--- config.mk ---
export PLATFORM = ihp-sg13g2
export DESIGN_NAME = mem_arbiter_flat
export DESIGN_NICKNAME = d
export VERILOG_FILES = /design/src/rtl/cpu_types_pkg.sv /design/src/rtl/mem_arbiter_if.sv /design/src/rtl/mem_arb_timer.sv /design/src/rtl/mem_arbiter.sv /design/src/flat_wrapper.sv
export SDC_FILE = /design/constraint.sdc
export NUM_CORES = 1
export LEC_CHECK = 0
export ABC_AREA = 1
export BUFFER_PORTS_ARGS = -buffer_cell sg13g2_buf_2
export CAP_MARGIN = 20
export CORE_MARGIN = 20
export CORE_UTILIZATION = 31
export DETAILED_ROUTE_END_ITERATION = 10
export GPL_ROUTABILITY_DRIVEN = 0
export PLACE_DENSITY = 0.72
export RECOVER_POWER = 25
export SYNTH_ARGS = -nofsm -noshare
export SYNTH_HDL_FRONTEND = slang
export SYNTH_SLANG_ARGS = --single-unit
export TNS_END_PERCENT = 5
--- constraint.sdc ---
create_clock -name CLK -period 1.11 [get_ports CLK]
set_input_delay 0.222 -clock CLK [delete_from_list [all_inputs] [get_ports CLK]]
set_output_delay 0.222 -clock CLK [all_outputs]
set_load 0.05 [all_outputs]
--- src/rtl/cpu_types_pkg.sv ---
// Shared types for the memory arbiter: RAM status codes, grant FSM states and the word type.
package cpu_types_pkg;

  localparam int WORD_W = 32;

  typedef logic [WORD_W-1:0] word_t;

  typedef enum logic [1:0] {
    FREE   = 2'd0,
    BUSY   = 2'd1,
    ACCESS = 2'd2,
    ERROR  = 2'd3
  } ramstate_t;

  typedef enum logic [1:0] {
    IDLE = 2'd0,
    IGNT = 2'd1,
    DGNT = 2'd2
  } arb_state_t;

endpackage

--- src/rtl/mem_arbiter_if.sv ---
// Bundle of the instruction, data and RAM-side signals around the memory arbiter.
interface mem_arbiter_if #(
  parameter int ADDR_W = 32
);
  import cpu_types_pkg::*;

  logic              iREN;
  logic [ADDR_W-1:0] iaddr;
  logic              iwait;
  logic [ADDR_W-1:0] iload;
  logic              dREN;
  logic              dWEN;
  logic [ADDR_W-1:0] daddr;
  logic [ADDR_W-1:0] dstore;
  logic              dwait;
  logic [ADDR_W-1:0] dload;
  logic              err;
  logic              ramREN;
  logic              ramWEN;
  logic [ADDR_W-1:0] ramaddr;
  logic [ADDR_W-1:0] ramstore;
  logic [ADDR_W-1:0] ramload;
  ramstate_t         ramstate;

  // slave: the arbiter itself; master: datapath requesters plus the RAM
  modport slave (
    input  iREN, iaddr, dREN, dWEN, daddr, dstore, ramload, ramstate,
    output iwait, iload, dwait, dload, err, ramREN, ramWEN, ramaddr, ramstore
  );

  modport master (
    output iREN, iaddr, dREN, dWEN, daddr, dstore, ramload, ramstate,
    input  iwait, iload, dwait, dload, err, ramREN, ramWEN, ramaddr, ramstore
  );

endinterface

--- src/rtl/mem_arb_timer.sv ---
// Grant watchdog: counts non-completing grant cycles and flags the last permitted one.
module mem_arb_timer #(
  parameter int TIMEOUT = 255
) (
  input  logic CLK,
  input  logic nRST,
  input  logic clear,
  input  logic enable,
  output logic expire
);

  localparam int TW = $clog2(TIMEOUT + 1);
  localparam logic [TW-1:0] LAST = TW'(TIMEOUT - 1);

  logic [TW-1:0] count;

  always_ff @(posedge CLK or negedge nRST) begin
    if (!nRST) begin
      count <= '0;
    end else if (clear) begin
      count <= '0;
    end else if (enable) begin
      count <= count + 1'b1;
    end
  end

  assign expire = (count == LAST);

endmodule

--- src/rtl/mem_arbiter.sv ---
// Single-port RAM arbiter: data requests win, a starvation counter forces instruction
// fetch progress, and a watchdog aborts grants the RAM never answers.
module mem_arbiter
  import cpu_types_pkg::*;
#(
  parameter int ADDR_W       = 32,
  parameter int STARVE_LIMIT = 4,
  parameter int TIMEOUT      = 255
) (
  input  logic         CLK,
  input  logic         nRST,
  mem_arbiter_if.slave bus
);

  localparam int SW = $clog2(STARVE_LIMIT + 1);
  localparam logic [SW-1:0] STARVE_MAX = SW'(STARVE_LIMIT);

  arb_state_t        state, next_state;
  logic [SW-1:0]     starve, starve_next;
  logic              data_req;
  logic              ifetch_forced;
  logic              owner_req;
  logic              done;
  logic              failed;
  logic              expire;
  logic              timer_clr;
  logic              timer_en;
  logic [ADDR_W-1:0] hit_load;

  assign data_req      = bus.dREN | bus.dWEN;
  assign ifetch_forced = bus.iREN && (starve == STARVE_MAX);
  assign hit_load      = (bus.ramstate == ACCESS) ? bus.ramload : '0;

  mem_arb_timer #(.TIMEOUT(TIMEOUT)) u_timer (
    .CLK    (CLK),
    .nRST   (nRST),
    .clear  (timer_clr),
    .enable (timer_en),
    .expire (expire)
  );

  always_ff @(posedge CLK or negedge nRST) begin
    if (!nRST) begin
      state  <= IDLE;
      starve <= '0;
    end else begin
      state  <= next_state;
      starve <= starve_next;
    end
  end

  always_comb begin
    next_state   = state;
    starve_next  = starve;
    owner_req    = 1'b0;
    done         = 1'b0;
    failed       = 1'b0;
    timer_clr    = 1'b0;
    timer_en     = 1'b0;
    bus.iwait    = 1'b1;
    bus.dwait    = 1'b1;
    bus.iload    = '0;
    bus.dload    = '0;
    bus.err      = 1'b0;
    bus.ramREN   = 1'b0;
    bus.ramWEN   = 1'b0;
    bus.ramaddr  = '0;
    bus.ramstore = '0;

    case (state)
      IDLE: begin
        timer_clr = 1'b1;
        if (data_req && !ifetch_forced) begin
          next_state = DGNT;
          if (bus.iREN && (starve != STARVE_MAX)) starve_next = starve + 1'b1;
        end else if (bus.iREN) begin
          next_state  = IGNT;
          starve_next = '0;
        end
      end
      DGNT: begin
        owner_req    = data_req;
        bus.ramREN   = bus.dREN;
        bus.ramWEN   = bus.dWEN;
        bus.ramaddr  = bus.daddr;
        bus.ramstore = bus.dstore;
      end
      IGNT: begin
        owner_req   = bus.iREN;
        bus.ramREN  = bus.iREN;
        bus.ramaddr = bus.iaddr;
      end
      default: next_state = IDLE;
    endcase

    // A dropped request ends the grant silently; otherwise ACCESS/ERROR/expiry completes it
    if (state != IDLE) begin
      done     = owner_req && ((bus.ramstate == ACCESS) || (bus.ramstate == ERROR) || expire);
      failed   = done && (bus.ramstate != ACCESS);
      timer_en = owner_req && !done;
      if (!owner_req || done) next_state = IDLE;
      if (done) begin
        bus.err = failed;
        if (state == DGNT) begin
          bus.dwait = 1'b0;
          bus.dload = hit_load;
        end else begin
          bus.iwait = 1'b0;
          bus.iload = hit_load;
        end
      end
    end
  end

endmodule

--- src/flat_wrapper.sv ---
// flat-port wrapper written by rule: the top's interface ports become plain ports
module mem_arbiter_flat import cpu_types_pkg::*;
#(
  parameter int ADDR_W       = 32,
  parameter int STARVE_LIMIT = 4,
  parameter int TIMEOUT      = 255
)
  (CLK, nRST, bus_iREN, bus_iaddr, bus_dREN, bus_dWEN, bus_daddr, bus_dstore, bus_ramload, bus_ramstate, bus_iwait, bus_iload, bus_dwait, bus_dload, bus_err, bus_ramREN, bus_ramWEN, bus_ramaddr, bus_ramstore);
  mem_arbiter_if #(.ADDR_W(ADDR_W)) bus_i ();
  input  logic CLK;
  input  logic nRST;
  input wire logic [$bits(bus_i.iREN)-1:0] bus_iREN;
  input wire logic [$bits(bus_i.iaddr)-1:0] bus_iaddr;
  input wire logic [$bits(bus_i.dREN)-1:0] bus_dREN;
  input wire logic [$bits(bus_i.dWEN)-1:0] bus_dWEN;
  input wire logic [$bits(bus_i.daddr)-1:0] bus_daddr;
  input wire logic [$bits(bus_i.dstore)-1:0] bus_dstore;
  input wire logic [$bits(bus_i.ramload)-1:0] bus_ramload;
  input wire logic [$bits(bus_i.ramstate)-1:0] bus_ramstate;
  output wire logic [$bits(bus_i.iwait)-1:0] bus_iwait;
  output wire logic [$bits(bus_i.iload)-1:0] bus_iload;
  output wire logic [$bits(bus_i.dwait)-1:0] bus_dwait;
  output wire logic [$bits(bus_i.dload)-1:0] bus_dload;
  output wire logic [$bits(bus_i.err)-1:0] bus_err;
  output wire logic [$bits(bus_i.ramREN)-1:0] bus_ramREN;
  output wire logic [$bits(bus_i.ramWEN)-1:0] bus_ramWEN;
  output wire logic [$bits(bus_i.ramaddr)-1:0] bus_ramaddr;
  output wire logic [$bits(bus_i.ramstore)-1:0] bus_ramstore;
  assign bus_i.iREN = bus_iREN;
  assign bus_i.iaddr = bus_iaddr;
  assign bus_i.dREN = bus_dREN;
  assign bus_i.dWEN = bus_dWEN;
  assign bus_i.daddr = bus_daddr;
  assign bus_i.dstore = bus_dstore;
  assign bus_i.ramload = bus_ramload;
  assign bus_i.ramstate = bus_ramstate;
  assign bus_iwait = bus_i.iwait;
  assign bus_iload = bus_i.iload;
  assign bus_dwait = bus_i.dwait;
  assign bus_dload = bus_i.dload;
  assign bus_err = bus_i.err;
  assign bus_ramREN = bus_i.ramREN;
  assign bus_ramWEN = bus_i.ramWEN;
  assign bus_ramaddr = bus_i.ramaddr;
  assign bus_ramstore = bus_i.ramstore;
  mem_arbiter #(.ADDR_W(ADDR_W), .STARVE_LIMIT(STARVE_LIMIT), .TIMEOUT(TIMEOUT)) u_core (.CLK(CLK), .nRST(nRST), .bus(bus_i));
endmodule
Word level (Yosys, flattened, before mapping)
Cells that the tools add are included.

word-level totals
  bits in registers = 13
  output and inout port bits = 133
  bits of input ports = 135
  word-level logic and storage cells = 65

operators by class
  bitwise operators = 1
  eq/ne operators = 9
  multiplexer cells = 32
  $add $sub $neg = 2
  reductions and logical operators = 18

operator list
  kind                 number
  $mux 32              8
  $pmux 32 s2          1
  $mux 8               2
  $mux 1               11
  $mux 3               3
  $add 8x1->8 const B  1
  $eq 8x8->1 const B   1
  $mux 2               4
  $eq 2x2->1 const B   3
  $logic_and 1x1->1    6
  $reduce_bool 2->1    3
  $ne 2x2->1 const B   2
  $pmux 1 s2           2
  $pmux 2 s2           1
  $add 3x1->3 const B  1
  $eq 3x3->1 const B   1
  $logic_not 1->1      3
  $logic_or 1x1->1     3
  $ne 3x3->1 const B   1
  $reduce_and 3->1     1
  $eq 2x1->1 const B   1
  $logic_not 2->1      1
  $reduce_or 2->1      1
  $or 1x1->1           1

Depth between registers and ports, before layout
Gate-level depths: netlist of the first run.

  depth in word-level cells = 9
  gate-level depth with buffers = 9
  gate-level depth less buffers = 8

Modules after synthesis
Synthesis of the first run repeated with hierarchy kept, for this count alone.

unflattened totals
  cell total of the unflattened synthesis = 342
  area, all modules = 3608.8 µm²

by module, submodules not included
  module         cells an instance  area an instance (µm²)  seq. area each (µm²)  instances
  mem_arbiter    294                2872.2                  244.9                 1
  mem_arb_timer  48                 736.6                   391.9                 1

Worst setup path before layout of the first run
Ideal clock, no wire load.

  kind = reg-to-output
  start point = register u_core.state[0]
  end point = output bus_dload[22]
  cell stages (with the launch flop) = 8
  required time = 0.888 ns
  arrival time = 1.298 ns
  buffers on the path = 1
  setup slack = -0.410 ns
  path through = dfrbpq_1 -> nand3_1 -> nand2_1 -> nor2_1 -> nor2_2 -> nand2_2 -> buf_4 -> nor2_1

between the ends
  word-level cells in the longest chain between the ends = 5
  elaborated cells between the ends (all ways) = 8
  those cells by class = eq/ne (2); mux (4); reduce/logical (2)

ends and longest elaborated chain
  element                                   RTL line                               RTL
  start: declaration                        mem_arbiter.sv:18                      arb_state_t state, next_state;
  start signal: assignment                  mem_arbiter.sv:47                      state <= next_state;
  $eq 2x1->1 or $eq 2x2->1 (tied branches)  mem_arbiter.sv:70, mem_arbiter.sv:104
  $pmux 1 s2                                mem_arbiter.sv:70                      case (state)
  $logic_and 1x1->1                         mem_arbiter.sv:98                      done = owner_req && ((bus.ramstate == ACCESS) || (bus.ramstate == ERROR) || expire);
  $mux 32                                   mem_arbiter.sv:102                     if (done) begin
  $mux 32 (*)                               mem_arbiter.sv:97                      if (state != IDLE) begin
  end: declaration                          flat_wrapper.sv:23                     output wire logic [$bits(bus_i.dload)-1:0] bus_dload;

Every way passes the cells marked *; elsewhere a longest branch is shown, timed or not.

Final worst setup path of the first run
  start point = register u_core.state[0]
  end point = output bus_dload[12]

The elaborated chain is that of the path after synthesis.

==> flow_metrics.env, run 1 <==
export IMPL_outcome="finished, violations left"
export IMPL_failing_checks="setup timing"
export IMPL_worst_slack_ps=-384
export IMPL_max_vdd_ir_drop_v=0.0157
export IMPL_drt_first_iter_violations=537
export IMPL_timing_hold_worst_endpoint="u_core.starve[2]$_DFFE_PN0P_"
export IMPL_worstHoldStart="u_core.starve[2]$_DFFE_PN0P_"
export IMPL_dp_final_hpwl_um=16300
export IMPL_clk_transition_reported_paths_ps=50
export IMPL_start_util=0.331
export IMPL_synthesis_nets=500
export IMPL_mostFrequentLayoutCell="sg13g2_buf_2"
export IMPL_mean_number_of_vias_per_cell=5.90
export IMPL_setup_violations_final=131
export IMPL_fillCellCount=329
export IMPL_timing_critical_path_fanout_max=7
export IMPL_worstMarginPinSlew_ps=196
export IMPL_power_leakage_nw=237
export IMPL_grt_max_degree=9
export IMPL_drtAntennaViolNets=0
export IMPL_placed_cells=691
export IMPL_critical_path_endpoint_type="output port"
export IMPL_wl_metal2_um=13600
export IMPL_first_global_vias=3745
export IMPL_layout_area_overhead_vs_synth_pct=154
export IMPL_regToRegEndpoint="u_core.u_timer.count[5]$_DFFE_PN0P_"
export IMPL_dpl_instance_area_sq_um=6690
export IMPL_number_of_synthesis_warnings=1
export IMPL_hold_path_class="register to register"
export IMPL_fin_cells=705
export IMPL_syn_instance_count=365
export IMPL_die_area_sq_um=20900
export IMPL_hold_violation_total_from_the_final_report=0
export IMPL_holdBufCountCts=0
export IMPL_floorplan_die_width_um=145
export IMPL_cts_sinks=13
export IMPL_clock_path_buffers=2
export IMPL_chipHeight_um=145
export IMPL_globalRoute_totalOverflow=0
export IMPL_power_density_cell_area_nw_per_um2=722
export IMPL_synth_seq_cells=13
export IMPL_number_of_antenna_violations_at_the_first_check_in_global_routing=0
export IMPL_drt_pass1_iter_count=5
export IMPL_worst_hold_path_num_cells=2
export IMPL_place_port_buffers=267
export IMPL_num_rows=26
export IMPL_worst_setup_path_startpoint="u_core.state[0]$_DFF_PN0_"
export IMPL_layout_cells_most_common_list="sg13g2_buf_2, sg13g2_buf_8, sg13g2_nand2_1"
export IMPL_nNetsFinal=841
export IMPL_max_cap_violations=0
export IMPL_relative_slew_slack=0.922
export IMPL_reg2reg_depth=10
export IMPL_setup_repair_after_global_routing_missed_its_margin="yes"
export IMPL_critical_path_required_ps=890
export IMPL_io_pins=268
export IMPL_post_synth_num_cell_types=20
export IMPL_reg2reg_setup_slack_ps=60
export IMPL_clkLatencyLatePin_ps=170
export IMPL_cts_tree="built"
export IMPL_finalWorstPathRequiredPeriod_ps=1490
export IMPL_post_route_period_util=1.35
export IMPL_start_kind="register"
export IMPL_yosysSeqAreaShare=0.188
export IMPL_fanout_violations=0
export IMPL_via_count=4159
export IMPL_htreeDepth=1
export IMPL_max_clock_freq_mhz=669
export IMPL_layout_cell_area_non_filler_sq_um=8610
export IMPL_drv_slew=0
export IMPL_multi_input_comb_area_sq_um=2620
export IMPL_layout_drive_gt1_share=0.599
export IMPL_antennaDiodeCount=0
export IMPL_nWellTaps=0
export IMPL_grt_util_all_layers=0.141
export IMPL_post_synth_instance_area_sq_um=3390
export IMPL_utilization=0.841
export IMPL_worst_endpoint_arrival_ps=1270
export IMPL_finalWirelength_um=24700
export IMPL_wl_metal3_um=8310
export IMPL_regArea_sq_um=644
export IMPL_finClkSkew_ps=1.38
export IMPL_post_route_drc_count=0
export IMPL_critical_path_reg2reg_startpoint="u_core.state[1]$_DFF_PN0_"
export IMPL_cts_root_buf="sg13g2_buf_4"
export IMPL_global_route_wire_length_before_repair_um=31800
export IMPL_critPathKind="register to output port"
export IMPL_routedWlPerCell_um=35.0
export IMPL_routed_wl_metal4_um=2740
export IMPL_tritoncts_num_buffers=3
export IMPL_area_of_the_placeable_core_sq_um=10200
export IMPL_synthesized_area_per_cell_sq_um=9.28
==> cells in the mapped netlist (all sizes together) <==
cell / number / area, sq um
a21o: 1 / 12.7
a21oi: 4 / 41.7
a22oi: 1 / 10.8
and3: 1 / 12.7
buf: 20 / 191
dfrbpq: 13 / 637
inv: 48 / 269
nand2: 101 / 751
nand2b: 3 / 27.2
nand3: 16 / 145
nor2: 82 / 610
nor2b: 34 / 308
nor3: 6 / 54.4
o21ai: 35 / 318
==> area by class of cell <==
type | count | share of cell area
inverter | 48 | 0.0322
timing repair buffer | 356 | 0.583
multi-input combinational | 284 | 0.304
clock inverter | 1 | 0.000632
clock buffer | 3 | 0.00506
sequential | 13 | 0.0748
==> power by group <==
group | internal [W] | switching [W]
clock network | 0.000102 | 0.000101
logic | 0.00212 | 0.00305
registers | 0.000790 | 0.0000534
==> per-layer routing <==
metal / GRT usage / vias to the layer above / part of all wire
Metal1: - / 1799 / -
Metal3: 0.171 / 326 / 0.34
Metal4: 0.0219 / 10 / 0.11
Metal2: 0.403 / 2024 / 0.55
Metal5: 0 / - / 0.0026
==> logic make-up (layout without fill, tap and decap cells) <==
| kind of cell | Yosys count | after routing | synth area share |
|---|---|---|---|
| buffers and inverters | 68 | 408 | 0.136 |
| flip-flops | 13 | 13 | 0.188 |
| AO/OA/AOI/OAI | 41 | 41 | 0.113 |
| AND/OR/NAND/NOR | 243 | 243 | 0.563 |
==> state kept, by name, indices dropped and copies added, names as in the netlist <==
name / flops
u_core.starve: 3
u_core.u_timer.count: 8
u_core.state: 2
==> worst max-delay path by stage <==
stage / slack (ps) / end / depth (start not counted)
finish: -380 / bus_dload[12] / 10
global route: -440 / bus_dload[12] / 10
CTS: -250 / bus_iload[28] / 10
detailed placement: -170 / bus_dload[2] / 9
global placement: -150 / bus_dload[9] / 9
floorplan: -180 / bus_dload[22] / 7
==> through the flow <==
stage	setup WS [ps]	TNS [ps]	hold slack (ps)	power, W
global route	-441	-37450	351	0.00642
global placement	-151	-9100	295	0.00466
CTS	-250	-24640	282	0.00558
detailed placement	-169	-10600	301	0.00473
floorplan	-183	-16270	278	0.00321
finish	-384	-30240	322	0.00621
==> what timing repair did <==
item	CTS	global route
pin swaps	7	9
gates resized for setup	223	51
endpoints found under the setup margin	131	140
endpoints found under the hold margin	0	0
setup buffers	13	3
==> worst max-delay path, cell delays in order, from the launching register on <==
cell and delay (ps):
sg13g2_dfrbpq_2 210, sg13g2_inv_2 40, sg13g2_nand3_1 100, sg13g2_nand2_2 60
sg13g2_nor2_2 50, sg13g2_nor2_2 90, sg13g2_nand2_2 100, sg13g2_buf_4 120
sg13g2_buf_8 100, sg13g2_nor2_2 90, sg13g2_buf_8 120
(Power assumes the default switching activity.)
==> inputs of run 2 (changes only) <==
- PLACE_DENSITY: 0.72 -> 0.81
==> run 2 against run 1 <==
  * The run still ends with setup timing unresolved
  * Critical path depth unchanged
  * Final cell count is 0.71% higher
  * Clock skew is 1.3 ps higher
  * Routed wire length decreased by 2.5%
  * Power shrank 3.7%
  * Sequential share of layout area hardly changed
  * Worst hold slack worse by 2.4 ps
  * Flip-flop and latch count unchanged
  * Critical endpoint is now bus_iload[19]
  * Largest cell class unchanged
  * Highest routed layer is now Metal4
==> flow_metrics.env, run 2 (synthesis gave the netlist of run 1 again) <==
export IMPL_timing_critical_path_fanout_max=6
export IMPL_outcome="finished, violations left"
export IMPL_finalWirelength_um=24100
export IMPL_first_global_vias=3559
export IMPL_ordered_list_of_cells_on_the_worst_path="inv_2 > nand3_1 > nand2_2 > nor2_2 > nor2_2 > nand2_2 > buf_8 > buf_16 > nor2_2 > buf_8"
export IMPL_io_pins=268
export IMPL_critical_path_endpoint_type="output port"
export IMPL_combinationalPowerShare=0.826
export IMPL_global_route_wire_length_before_repair_um=31000
export IMPL_power_switching_w=0.00313
export IMPL_max_vdd_ir_drop_v=0.0211
export IMPL_reg2reg_depth=7
export IMPL_antennaDiodeCount=0
export IMPL_critical_path_reg2reg_startpoint="u_core.state[1]$_DFF_PN0_"
export IMPL_worst_slack_ps=-343
export IMPL_utilization=0.836
export IMPL_crit_path_frequent_cell="sg13g2_nor2_2"
export IMPL_globalRoute_totalOverflow=0
export IMPL_finalWorstPathRequiredPeriod_ps=1450
export IMPL_dp_final_hpwl_um=15800
export IMPL_post_route_drc_count=0
export IMPL_power_density_cell_area_nw_per_um2=699
export IMPL_chipHeight_um=145
export IMPL_multi_input_comb_area_sq_um=2600
export IMPL_fillCellCount=347
export IMPL_largest_register_ffs=8
export IMPL_clock_power_share=0.034
export IMPL_wl_metal2_um=13700
export IMPL_fanout_violations=0
export IMPL_place_port_buffers=267
export IMPL_cts_tree="built"
export IMPL_total_power_w=0.00598
export IMPL_area_of_the_placeable_core_sq_um=10200
export IMPL_mostFrequentLayoutCell="sg13g2_buf_2"
export IMPL_htreeDepth=1
export IMPL_critical_path_required_ps=890
export IMPL_regToRegEndpoint="u_core.starve[0]$_DFFE_PN0P_"
export IMPL_failing_checks="setup timing"
export IMPL_power_leakage_nw=235
export IMPL_drt_first_iter_violations=478
export IMPL_finClkSkew_ps=2.72
export IMPL_hold_violation_total_from_the_final_report=0
export IMPL_switching_share=0.523
export IMPL_die_area_sq_um=20900
export IMPL_worst_endpoint_arrival_ps=1230
export IMPL_placed_cells=693
export IMPL_worst_hold_path_num_cells=2
export IMPL_start_util=0.331
export IMPL_relative_slew_slack=0.910
export IMPL_grt_util_all_layers=0.137
export IMPL_timing_hold_worst_endpoint="u_core.starve[2]$_DFFE_PN0P_"
export IMPL_largestRegisters="u_core.u_timer.count x8, u_core.starve x3, u_core.state x2"
export IMPL_layout_drive_gt1_share=0.580
export IMPL_clkLatencyLatePin_ps=180
export IMPL_fin_cells=710
export IMPL_layout_area_overhead_vs_synth_pct=153
export IMPL_nWellTaps=0
export IMPL_fin_hold_ws_ps=320
export IMPL_internal_power_w=0.00285
export IMPL_worstHoldStart="u_core.starve[2]$_DFFE_PN0P_"
export IMPL_tritoncts_num_buffers=3
export IMPL_grt_max_degree=9
export IMPL_floorplan_die_width_um=145
export IMPL_clk_transition_reported_paths_ps=50
export IMPL_drtAntennaViolNets=0
export IMPL_num_rows=26
export IMPL_drv_slew=0
export IMPL_post_route_period_util=1.31
export IMPL_number_of_antenna_violations_at_the_first_check_in_global_routing=0
export IMPL_clock_path_buffers=2
export IMPL_wl_metal3_um=8160
export IMPL_start_kind="register"
export IMPL_layout_cells_most_common_list="sg13g2_buf_2, sg13g2_buf_8, sg13g2_nand2_1"
export IMPL_regArea_sq_um=642
export IMPL_cts_root_buf="sg13g2_buf_4"
export IMPL_worst_path_largest_cell_delay_ps=210
export IMPL_cts_sinks=13
export IMPL_critPathKind="register to output port"
export IMPL_via_count=4062
export IMPL_max_cap_violations=0
export IMPL_routed_wl_metal4_um=2250
export IMPL_setup_violations_final=132
export IMPL_hold_path_class="register to register"
export IMPL_worstMarginPinSlew_ps=226
export IMPL_proportion_of_power_drawn_by_flip_flops_and_latches=0.140
export IMPL_nNetsFinal=846
export IMPL_cp_slowest_cell="sg13g2_dfrbpq_2"
export IMPL_max_flop_register="u_core.u_timer.count"
export IMPL_reg2reg_setup_slack_ps=80
export IMPL_max_clock_freq_mhz=688
export IMPL_setup_repair_after_global_routing_missed_its_margin="yes"
export IMPL_routedWlPerCell_um=33.9
export IMPL_mean_number_of_vias_per_cell=5.72
export IMPL_fin_setup_tns_ps=-30810
export IMPL_drt_pass1_iter_count=4
## run 2: final cells by class
type / instances / area share
Inverter: 48 / 0.0320
Timing Repair Buffer: 361 / 0.583
Multi-Input combinational cell: 284 / 0.304
Clock inverter: 1 / 0.000636
Clock buffer: 3 / 0.00509
Sequential cell: 13 / 0.0751
## run 2: how the worst max path moves through the flow
stage | startpoint | end | slack, ps
after floorplan | bus_iREN | bus_dload[22] | -180
after global placement | bus_iREN | bus_iload[22] | -150
after detailed placement | bus_iREN | bus_iload[19] | -180
after CTS | u_core.state[1]$_DFF_PN0_ | bus_ramstore[9] | -270
after global routing | u_core.state[0]$_DFF_PN0_ | bus_iload[19] | -420
final | u_core.state[0]$_DFF_PN0_ | bus_iload[19] | -340
## run 2: routing by layer
layer   global-route usage  vias up  part of all wire
Metal3               0.165      310              0.34
Metal4             0.00767        0             0.093
Metal5             0.00101        -                 0
Metal2               0.409     1947              0.57
Metal1                   -     1805                 -
## run 2: critical path: cells and delay by family, from the launching register on
family | cells | cell delay (ps)
AND/OR/NAND/NOR | 6 | 500
buffers and inverters | 4 | 340
flip-flops | 1 | 210
## run 2: timing repair
item / in CTS / in global routing
endpoints found under the setup margin: 131 / 133
gates resized for setup: 205 / 51
hold buffers: 0 / 0
setup buffers: 4 / 10
pin swaps: 1 / 10
## run 2: stage by stage
step	setup WS (ps)	area, sq um
after floorplan	-183	3640
after global placement	-147	6720
after detailed placement	-182	6720
after CTS	-274	8140
after global routing	-424	8550
final	-343	8550
## run 2: power by group through the flow
stage / logic (W) / clock network [W] / registers, W
2_1_floorplan: 0.00237 / 0 / 0.000848
3_3_place_gp: 0.00381 / 0 / 0.000836
3_5_place_dp: 0.00387 / 0 / 0.000843
4_1_cts: 0.00439 / 0.000204 / 0.000836
5_1_grt: 0.00511 / 0.000224 / 0.000845
6_report: 0.00494 / 0.000202 / 0.000839
